**src/rtl/ppu_regport.sv**
```systemverilog
// ppu_regport -- CPU-side responder for the PPU VRAM address/data ports.
//
// Decodes CPU sysbus cycles in $2000-$3FFF (index = addr[2:0], mirrored
// every 8 bytes). It holds the VRAM address register v, the two-write toggle w,
// the increment select inc32 and the read buffer rbuf. VRAM accesses go
// through a req/ack handshake with the PPU memory arbiter.
//
// Optional feature macro: PPU_PALETTE_BYPASS_EN
//   When it is defined, a $2007 read with v in $3F00-$3FFF returns the fetched
//   byte directly, one cycle after vack. rdy is held low until that byte is
//   returned. When it is undefined, palette reads are buffered like every
//   other address.
//
// Ports:
//   clk, reset       system clock, synchronous active-high reset
//   addr, rd, wr     CPU sysbus address and one-cycle strobes (wr wins)
//   data_in          CPU write data
//   data_out/data_oe registered read data plus its one-cycle valid/drive enable
//   rdy              combinational; 0 = access not taken, CPU must re-present
//   vaddr            VRAM address (current v)
//   vdata_out        VRAM write data
//   vdata_in         VRAM read data, valid with vack
//   vrd, vwr         VRAM requests, held until vack
//   vack             single-cycle arbiter acknowledge
module ppu_regport #(
  parameter int VADDR_N = 14,
  parameter int DATA_N  = 8
) (
  input  logic               clk,
  input  logic               reset,
  input  logic [15:0]        addr,
  input  logic               rd,
  input  logic               wr,
  input  logic [DATA_N-1:0]  data_in,
  output logic [DATA_N-1:0]  data_out,
  output logic               data_oe,
  output logic               rdy,
  output logic [VADDR_N-1:0] vaddr,
  output logic [DATA_N-1:0]  vdata_out,
  input  logic [DATA_N-1:0]  vdata_in,
  output logic               vrd,
  output logic               vwr,
  input  logic               vack
);

`ifdef PPU_PALETTE_BYPASS_EN
  localparam bit BYPASS = 1'b1;
`else
  localparam bit BYPASS = 1'b0;
`endif

  typedef enum logic [1:0] {IDLE, RD_REQ, WR_REQ} state_t;

  state_t             state;
  logic [VADDR_N-1:0] v;
  logic               w;
  logic               inc32;
  logic [DATA_N-1:0]  rbuf;
  logic               byp;    // a palette read is waiting to return direct data

  logic       cs;
  logic [2:0] idx;
  logic       access;
  logic       take;
  logic       palette;
  logic       unused_addr_bits;

  // The address wraps modulo 2^VADDR_N by truncation.
  function automatic logic [VADDR_N-1:0] next_v(input logic [VADDR_N-1:0] cur,
                                                input logic big);
    return cur + (big ? VADDR_N'(32) : VADDR_N'(1));
  endfunction

  assign cs               = (addr[15:13] == 3'b001);
  assign idx              = addr[2:0];
  assign access           = cs && (rd || wr);
  assign take             = access && (state == IDLE);
  assign palette          = &v[VADDR_N-1:8];
  assign unused_addr_bits = ^addr[12:3];

  // Any decoded access during a pending VRAM request is refused. A pending
  // bypass read also holds rdy low until its data has been returned.
  assign rdy   = !(access && (state != IDLE)) && !byp;
  assign vaddr = v;

  always_ff @(posedge clk) begin
    if (reset) begin
      state     <= IDLE;
      v         <= '0;
      w         <= 1'b0;
      inc32     <= 1'b0;
      rbuf      <= '0;
      byp       <= 1'b0;
      vrd       <= 1'b0;
      vwr       <= 1'b0;
      vdata_out <= '0;
      data_out  <= '0;
      data_oe   <= 1'b0;
    end else begin
      data_oe <= 1'b0;
      case (state)
        IDLE: begin
          if (take && wr) begin
            case (idx)
              3'd0: inc32 <= data_in[2];
              3'd6: begin
                if (!w) v[VADDR_N-1:8] <= data_in[VADDR_N-9:0];
                else    v[7:0]         <= data_in[7:0];
                w <= !w;
              end
              3'd7: begin
                vdata_out <= data_in;
                vwr       <= 1'b1;
                state     <= WR_REQ;
              end
              default: ;
            endcase
          end else if (take && rd) begin
            // Every register except $2007 reads back as zero.
            data_out <= '0;
            data_oe  <= 1'b1;
            if (idx == 3'd2) w <= 1'b0;
            if (idx == 3'd7) begin
              vrd   <= 1'b1;
              state <= RD_REQ;
              if (BYPASS && palette) begin
                byp     <= 1'b1;
                data_oe <= 1'b0;
              end else begin
                data_out <= rbuf;
              end
            end
          end
        end
        WR_REQ: begin
          if (vack) begin
            vwr   <= 1'b0;
            v     <= next_v(v, inc32);
            state <= IDLE;
          end
        end
        RD_REQ: begin
          if (vack) begin
            rbuf  <= vdata_in;
            vrd   <= 1'b0;
            v     <= next_v(v, inc32);
            state <= IDLE;
            if (byp) begin
              data_out <= vdata_in;
              data_oe  <= 1'b1;
              byp      <= 1'b0;
            end
          end
        end
        default: state <= IDLE;
      endcase
    end
  end

endmodule

```
**config.mk**
```make
export PLATFORM = ihp-sg13g2
export DESIGN_NAME = ppu_regport
export DESIGN_NICKNAME = d
export VERILOG_FILES = /design/src/rtl/ppu_regport.sv
export SDC_FILE = /design/constraint.sdc
export NUM_CORES = 1
export LEC_CHECK = 0
export BUFFER_PORTS_ARGS = -buffer_cell sg13g2_buf_2
export CAP_MARGIN = 10
export CORE_UTILIZATION = 44
export CTS_CLUSTER_SIZE = 4
export DETAILED_ROUTE_END_ITERATION = 7
export PLACE_DENSITY = 0.69
export RECOVER_POWER = 50
export SLEW_MARGIN = 20
export SYNTH_ARGS = -nofsm -noshare
export SYNTH_HDL_FRONTEND = slang
export SYNTH_SLANG_ARGS = --single-unit
```
**constraint.sdc**
```tcl
create_clock -name clk -period 1.9 [get_ports clk]
set_clock_uncertainty 0.15 [all_clocks]
set_input_delay 0.38 -clock clk [delete_from_list [all_inputs] [get_ports clk]]
set_output_delay 0.38 -clock clk [all_outputs]
set_load 0.005 [all_outputs]
```
==> results of run 1 <==
## registers in the layout, summed over array words and instances, names as in the netlist
signal,cells
data_oe,1
vdata_out,8
state,2
data_out,8
w,1
inc32,1
vaddr,14
vwr,1
vrd,1
rbuf,8
## tightest hold or removal path, cell delays in order, from the launching register on
cell and delay (ps):
dfrbpq_1 180, nand2_1 30, a21oi_1 50
## layout make-up
type / count / area [sq um]
fillers: 616 / 4410
inverters: 9 / 54.4
flip-flops and latches: 45 / 2200
multi-input cells: 219 / 2070
clock inverters: 3 / 16.3
clock buffers: 9 / 131
tie cells: 45 / 327
repair buffers: 81 / 644
## metrics by stage
| step | instance area [sq um] | instances | power, W | util, % |
|---|---|---|---|---|
| after floorplan | 4810 | 335 | 0.00134 | - |
| after global placement | 5360 | 399 | 0.00137 | 54.3 |
| after detailed placement | 5360 | 399 | 0.00137 | 54.3 |
| after CTS | 5500 | 411 | 0.00176 | 55.8 |
| after global routing | 5450 | 411 | 0.00181 | 55.2 |
| final | 5450 | 411 | 0.00175 | 55.2 |
## worst max-delay path by stage
| stage | start | to | slack [ps] | cells after the start |
|---|---|---|---|---|
| after floorplan | addr[13] | inc32 | 410 | 6 |
| after global placement | addr[1] | vaddr[13] | 260 | 7 |
| after detailed placement | addr[1] | vaddr[13] | 240 | 7 |
| after CTS | state[0] | vaddr[11] | 390 | 7 |
| after global routing | state[0] | vaddr[11] | 230 | 7 |
| final | state[0] | vaddr[11] | 370 | 7 |
## layout by cell type (no fill, tap or decap), drive strengths merged
cell    count
a21o        5
nor4        2
dfrbpq     45
and2        5
nor2       14
tiehi      45
or3         1
nand4       2
mux2        3
a22oi      11
nor3       14
and4        2
o21ai      14
inv        12
nand2      53
nand2b      7
a21oi      43
and3        4
buf        90
nand3      18
a221oi      4
nand3b      3
or2         4
nor2b      10
## cell usage after synthesis
library cell and n:
nand2_1 53, dfrbpq_1 45, a21oi_1 41, nand3_1 18, o21ai_1 14, nor2_1 13, a22oi_1 11, buf_1 11
nor3_1 9, inv_1 8, nor2b_1 8, nand2b_1 7, a21o_1 5, and2_1 5, nor3_2 5, a221oi_1 4
and3_1 4, buf_2 3, buf_4 3, mux2_1 3, nand3b_1 3, or2_1 3, a21oi_2 2, and4_1 2
nand4_1 2, nor2b_2 2, inv_4 1, nor2_2 1, nor4_1 1, nor4_2 1, or2_2 1, or3_1 1
tiehi 1
## kinds of logic after synthesis
family | count (synthesis) | synth area share (%)
AO/OA/AOI/OAI | 77 | 17.1
buffers and inverters | 26 | 4.57
flip-flops | 45 | 49.1
multiplexers | 3 | 1.21
other | 1 | 0.162
AND/OR/NAND/NOR | 139 | 27.8
## power by group
group	total, W	internal (W)	switching [W]
sequential	0.00128	0.00128	0.00000113
combinational	0.0000754	0.0000269	0.0000485
clock	0.000392	0.000179	0.000213
## layer usage
metal | vias up | global-route usage, %
Metal1 | 1243 | -
Metal2 | 1003 | 18.3
Metal3 | 24 | 10.7
Metal4 | 0 | 0
Metal5 | - | 0
==> flow_metrics.tcl, run 1 <==
set metrics [dict create \
    outcome "complete, no violations" \
    rsz0062_at_grt "false" \
    overflow 0 \
    cp.arrival_ps 1510 \
    timing.final.ws_setup_ps 368 \
    post-cts-setup-buffers 0 \
    cp_num_buf_inv 2 \
    tightest_slew_ps 326 \
    wl_metal3_um 3960 \
    r2r_start "state[0]" \
    clk_latency_ps 230 \
    timing.hold.ws_ps 143 \
    nNetsFinal 447 \
    min_to "data_out[2]" \
    row_count 26 \
    finalSetupTns_ps 0 \
    grt_pass1_wl_um 14200 \
    cts.htree.levels 3 \
    yosys_warnings 1 \
    hold_violations 0 \
    reg2reg_to "vaddr[11]" \
    cts_tree "built" \
    worst_path_max_delay_cell "dfrbpq_1" \
    grt_usage_pct 7.05 \
    reg2regPathDepth 7 \
    synth_area_sq_um 4490 \
    dieWidth_um 136 \
    cts_root_buf "buf_4" \
    min_path_cells 2 \
    drv_fanout 0 \
    hp-class "flop to flop" \
    slew_viol_final 0 \
    cts.sinks 45 \
    io_buffers 60 \
    hold_path.startpoint "data_out[2]" \
    max_stage_delay_ps 240 \
    avgViaCountPerCell 5.52 \
    n_tap_cell 0 \
    wl_um 9180 \
    area_growth_pct 21.4 \
    ys_ff_latch 45 \
    clkTransAtPathRegs_ps 50 \
    drive_gt1_share_pct 12.9 \
    end_kind "flop" \
    dr.max_layer_used "Metal4" \
    dr.first_iter.drc_count 97 \
    netlist_top_cells_area "dfrbpq_1 49%, nand2_1 8.6%, a21oi_1 8.3%, nand3_1 3.6%, o21ai_1 2.8%" \
    vias 2270 \
    cpMostUsedCell "buf_1" \
    r2r_slack_ps 370 \
    critical_path.max_fanout 8 \
    io_pins 71 \
    crit_required_ps 1880 \
    drt-metal2-wl_um 5140 \
    cts-resized-gates 0 \
    period_minus_slack_ps 1530 \
    synth_top_area_share_pct 49.1 \
    grt_pass1_vias 2323 \
    slew-limit-headroom_pct 87.0 \
    synthCells 291 \
    cpLargestDelayFamily "buffers and inverters" \
    crit_type "flop to flop" \
    antenna_found_initial 0 \
    synth_area_per_cell_sq_um 15.4 \
    yosysTopAreaCell "dfrbpq_1" \
    finalCritPeriodShare_pct 80.6 \
    ant_nets 0 \
    initial_core_util_pct 45.5 \
    setup_violations 0 \
    wl_per_cell_um 22.3 \
    metal4_length_um 79 \
    ys_types 33 \
    post-route-drc-count 0 \
    ctsHoldBuffers 0 \
    diodes 0 \
    dr.pass1.iters 4 \
    die_area_sq_um 18500 \
    cp_cell_sequence "nor2_1 -> buf_1 -> buf_1 -> nor4_1 -> a221oi_1 -> a21oi_1 -> or2_1" \
    max_cap_viol_count 0 \
    place_ws_ps 243 \
    gp_congestion 0.463 \
    powerDensity_nw_per_um2 321 \
    fmax_mhz 653 \
    dp_hpwl_um 7390 \
    ys_seq_area_share_pct 49.1 \
    core-area_sq_um 9860 \
    peakVddDrop_v 0.00301 \
    cts_buffers 9 \
    clk_path_buf_depth 2 \
    grt_start_max_net_pins 9 \
    p_leak_nw 284 \
    die_h_um 136 \
    start_kind "flop" \
]
(Power assumes the default switching activity.)
==> run 2, diff against run 1 <==
==> constraint.sdc (replaced) <==
create_clock -name clk -period 1.42 [get_ports clk]
set_clock_uncertainty 0.15 [all_clocks]
set_input_delay 0.284 -clock clk [delete_from_list [all_inputs] [get_ports clk]]
set_output_delay 0.284 -clock clk [all_outputs]
set_load 0.005 [all_outputs]
==> run 2 against run 1 <==
Compared with the run above:
- worst hold slack worse by 73 ps
- first-iteration DRC count up 19%
- critical path depth unchanged
- sequential cell count unchanged
- cell count up 9.0%
- count of clock-buffer cells in the layout unchanged
- total power up 34%
- largest power group unchanged
==> flow_metrics.tcl, run 2 (same netlist as run 1, synthesis figures left out) <==
set metrics [dict create \
    nFillCells 585 \
    hold_violations 0 \
    io_pins 71 \
    drv_fanout 0 \
    clk_latency_ps 230 \
    drt-metal2-wl_um 5130 \
    die_area_sq_um 18500 \
    hp-class "input port to flop" \
    grt_usage_pct 7.24 \
    place_ws_ps -40.2 \
    diodes 0 \
    setup_violations 0 \
    n_tap_cell 0 \
    cts.htree.levels 3 \
    crit_type "flop to flop" \
    cts_tree "built" \
    dr.max_layer_used "Metal5" \
    rsz0062_at_grt "true" \
    clk_path_buf_depth 2 \
    critical_path.max_fanout 6 \
    slew-limit-headroom_pct 93.0 \
    dr.first_iter.drc_count 115 \
    end_kind "flop" \
    crit_required_ps 1390 \
    ctsHoldBuffers 0 \
    core-area_sq_um 9860 \
    final_common_cell "buf_1" \
    row_count 26 \
    grt_pass1_wl_um 14800 \
    largest_reg_flops 14 \
    dr.pass1.iters 4 \
    cts_buffers 9 \
    grt_start_max_net_pins 9 \
    vias 2421 \
    wl_per_cell_um 21.0 \
    peakVddDrop_v 0.00421 \
    area_growth_pct 28.3 \
    overflow 0 \
    period_minus_slack_ps 1340 \
    wl_metal3_um 4040 \
    nNetsFinal 484 \
    grt_pass1_vias 2487 \
    powerDensity_nw_per_um2 409 \
    fmax_mhz 745 \
    post-route-drc-count 0 \
    dp_hpwl_um 7620 \
    final_cell_mix "81 x buf_1, 53 x nand2_1, 45 x tiehi" \
    avgViaCountPerCell 5.40 \
    p_leak_nw 270 \
    final_cells 448 \
    dp_cells 430 \
    max_cap_viol_count 0 \
    io_buffers 60 \
    start_kind "flop" \
    wl_um 9410 \
    drive_gt1_share_pct 14.5 \
    slew_viol_final 0 \
    clkTransAtPathRegs_ps 50 \
    tightest_slew_ps 174 \
    cts_root_buf "buf_4" \
    dieWidth_um 136 \
    cp.arrival_ps 1310 \
    cts.sinks 45 \
    outcome "complete, no violations" \
    finalCritPeriodShare_pct 94.5 \
    gp_congestion 0.462 \
    die_h_um 136 \
    metal4_length_um 208 \
    ant_nets 0 \
    finalSetupTns_ps 0 \
    power_w 0.00235 \
    antenna_found_initial 0 \
    initial_core_util_pct 45.5 \
    timing.hold.ws_ps 70.9 \
    timing.final.ws_setup_ps 77.7 \
]
==> run 2: cell count changes in the layout (fill, tap and decap cells not counted), sizes merged <==
cell  delta
buf     +37
==> run 2: routing by layer <==
layer,up-vias,GRT usage [%]
Metal2,1053,18.4
Metal4,4,0
Metal3,46,11.4
Metal5,-,0
Metal1,1318,-
==> run 2: worst paths after layout <==
path                                   from     endpoint  cells after the start  slack, ps
worst min-delay path            vdata_in[2]      rbuf[2]                      3         70
worst max-delay path               state[0]    vaddr[13]                      7         80
worst min register to register  data_out[1]  data_out[1]                      2        140
worst max register to register     state[0]    vaddr[13]                      7         80
==> run 2: timing repair <==
item,4_1_cts,5_1_grt
gates resized for setup,2,6
cloned,0,0
pin swaps,0,4
setup endpoints to repair,2,15
setup buffers,0,6
==> run 2: power breakdown <==
group | switching (W) | internal [W] | total [W]
sequential | 0.00000144 | 0.00171 | 0.00171
combinational | 0.0000678 | 0.0000429 | 0.000111
clock | 0.000287 | 0.000239 | 0.000527
==> run 2: final cells by class <==
type	instances	area (sq um)	area share (%)
sequential	45	2210	38.3
multi-input combinational	219	2080	36.2
inverter	9	54.4	0.946
tie	45	327	5.67
timing repair buffer	118	940	16.3
clock inverter	3	16.3	0.284
clock buffer	9	131	2.27
==> run 2: critical path: stages (launching register included) <==
cell and delay (ps):
dfrbpq_2 210, buf_2 80, nand3b_1 100, and2_1 120, and2_2 120, a21o_2 190, a221oi_1 160, a21oi_1 90
==> run 2: stage by stage <==
| step | area, sq um | util [%] |
|---|---|---|
| after global placement | 5600 | 56.8 |
| after detailed placement | 5600 | 56.8 |
| final | 5760 | 58.4 |
| after floorplan | 4810 | - |
| after CTS | 5750 | 58.3 |
| after global routing | 5760 | 58.4 |
==> run 3, diff against run 2 <==
--- a/config.mk
+++ b/config.mk
@@ -10,7 +10,8 @@
 export CORE_UTILIZATION = 44
 export CTS_CLUSTER_SIZE = 4
 export DETAILED_ROUTE_END_ITERATION = 7
-export PLACE_DENSITY = 0.69
+export MAX_ROUTING_LAYER = Metal4
+export PLACE_DENSITY = 0.78
 export RECOVER_POWER = 50
 export SLEW_MARGIN = 20
 export SYNTH_ARGS = -nofsm -noshare
==> run 3 against run 2 <==
Compared with the run above:
- maximum frequency down 0.25%
- sequential share of layout area up 0.38 points
- routed wire length down 0.17%
- combinational power about the same
- total power down 0.36%
- global-route usage up 2.6 points
- die area unchanged
- setup slack worse by 3.3 ps
- cell area down 0.98%
- register-to-register slack about the same
- cell count down 1.8%
- highest routed layer is now Metal4
==> flow_metrics.tcl, run 3 (same netlist as run 1, synthesis figures left out) <==
set metrics [dict create \
    drv_fanout 0 \
    final_cell_area_sq_um 5700 \
    worst_path_max_delay_cell "dfrbpq_2" \
    multiInputGateArea_sq_um 2080 \
    final_common_cell "buf_1" \
    clk_latency_ps 230 \
    n_tap_cell 0 \
    wl_per_cell_um 21.3 \
    cpLargestDelayFamily "simple AND/OR/NAND/NOR gates" \
    slew_viol_final 0 \
    overflow 0 \
    antenna_found_initial 0 \
    pwr-share-clk_pct 22.3 \
    dp_hpwl_um 7600 \
    tightest_slew_ps 170 \
    nNetsFinal 476 \
    setup_violations 0 \
    hold_violations 0 \
    period_minus_slack_ps 1350 \
    vias 2432 \
    post-route-drc-count 0 \
    start_kind "flop" \
    slew-limit-headroom_pct 93.2 \
    final_cell_mix "71 x buf_1, 53 x nand2_1, 45 x tiehi" \
    area_growth_pct 27.0 \
    r2r_slack_ps 70 \
    ant_nets 0 \
    dieWidth_um 136 \
    die_area_sq_um 18500 \
    cts_tree "built" \
    grt_usage_pct 9.86 \
    p_seq_share_pct 73.2 \
    dr.first_iter.drc_count 163 \
    wl_um 9390 \
    cpMostUsedCell "and2_2" \
    crit_required_ps 1350 \
    peakVddDrop_v 0.00405 \
    grt_start_max_net_pins 9 \
    pwr-share-comb_pct 4.6 \
    cts.htree.levels 3 \
    cp_num_buf_inv 2 \
    p_sw_share_pct 14.9 \
    max_cap_viol_count 0 \
    die_h_um 136 \
    critical_path.max_fanout 6 \
    finalCritPeriodShare_pct 94.8 \
    cp_cell_sequence "buf_2 -> nand3b_1 -> and2_2 -> and2_2 -> buf_1 -> a21oi_1 -> nand2b_1 -> a221oi_1" \
    max_stage_delay_ps 210 \
    cts_root_buf "buf_4" \
    io_pins 71 \
    grt_pass1_wl_um 14800 \
    seqCellArea_sq_um 2210 \
    clk_path_buf_depth 2 \
    power_w 0.00234 \
    largest_reg_flops 14 \
    crit_type "flop to flop" \
    placed_area_sq_um 5560 \
    cts_buffers 9 \
    diodes 0 \
    drive_gt1_share_pct 15.2 \
    switchingPower_w 0.000350 \
    core-area_sq_um 9860 \
    outcome "complete, no violations" \
    powerDensity_nw_per_um2 411 \
    cp.arrival_ps 1270 \
    row_count 26 \
    end_kind "flop" \
    gp_congestion 0.584 \
    p_int_w 0.00199 \
    fmax_mhz 743 \
    cts.sinks 45 \
    initial_core_util_pct 45.5 \
    clkTransAtPathRegs_ps 50 \
    hp-class "input port to flop" \
    ctsHoldBuffers 0 \
    avgViaCountPerCell 5.53 \
    grt_pass1_vias 2442 \
    dr.pass1.iters 4 \
    io_buffers 60 \
    p_leak_nw 276 \
    nFillCells 580 \
]
run 3: final cells by class:
| class | count | share of cell area [%] |
|---|---|---|
| Multi-Input combinational cell | 219 | 36.5 |
| Sequential cell | 45 | 38.7 |
| Clock inverter | 3 | 0.287 |
| Clock buffer | 9 | 2.29 |
| Timing Repair Buffer | 110 | 15.5 |
| Tie cell | 45 | 5.73 |
| Inverter | 9 | 0.955 |
run 3: final timing paths:
kind                                    end        start  cells past startpoint
worst max register to register     vaddr[3]     state[0]                      8
worst min-delay path                rbuf[2]  vdata_in[2]                      3
worst max-delay path               vaddr[3]     state[0]                      8
worst min register to register  data_out[4]  data_out[4]                      2
run 3: timing repair:
| item | in CTS | in global routing |
|---|---|---|
| pin swaps | 0 | 5 |
| setup buffers | 0 | 4 |
| resized for setup | 1 | 8 |
| setup endpoints to repair | 3 | 25 |
run 3: power groups by stage:
| stage | sequential (W) | combinational, W | clock (W) |
|---|---|---|---|
| floorplan | 0.00174 | 0.0000512 | 0 |
| detailed placement | 0.00174 | 0.000104 | 0 |
| CTS | 0.00171 | 0.000105 | 0.000537 |
| finish | 0.00171 | 0.000108 | 0.000521 |
| global route | 0.00171 | 0.000120 | 0.000595 |
| global placement | 0.00174 | 0.000103 | 0 |
run 3: per-stage QoR:
stage | TNS [ps] | utilization [%] | hold WS (ps) | worst slack [ps] | instances
2_1_floorplan | 0 | - | 128 | 25.9 | 335
3_5_place_dp | -613 | 56.4 | 137 | -71.9 | 424
5_1_grt | -4.57 | 57.8 | 64.4 | -2.45 | 440
3_3_place_gp | -300 | 56.4 | 134 | -37.4 | 424
4_1_cts | -32.4 | 57.9 | 67.6 | -21.9 | 436
6_report | 0 | 57.8 | 76.4 | 74.3 | 440
run 3: worst register-to-register path, stage by stage, from the launching register on:
cell and delay, ps:
dfrbpq_2 210, buf_2 100, nand3b_1 110, and2_2 130, and2_2 110, buf_1 90, a21oi_1 70, nand2b_1 70
a221oi_1 170
run 3: per-layer routing:
layer	GRT usage [%]	share of wire, %	wire (um)	up-vias
Metal5	-	0	0	-
Metal4	0.102	3.3	309	0
Metal3	10.3	42	3920	74
Metal2	19.1	55	5170	1058
Metal1	-	-	-	1300
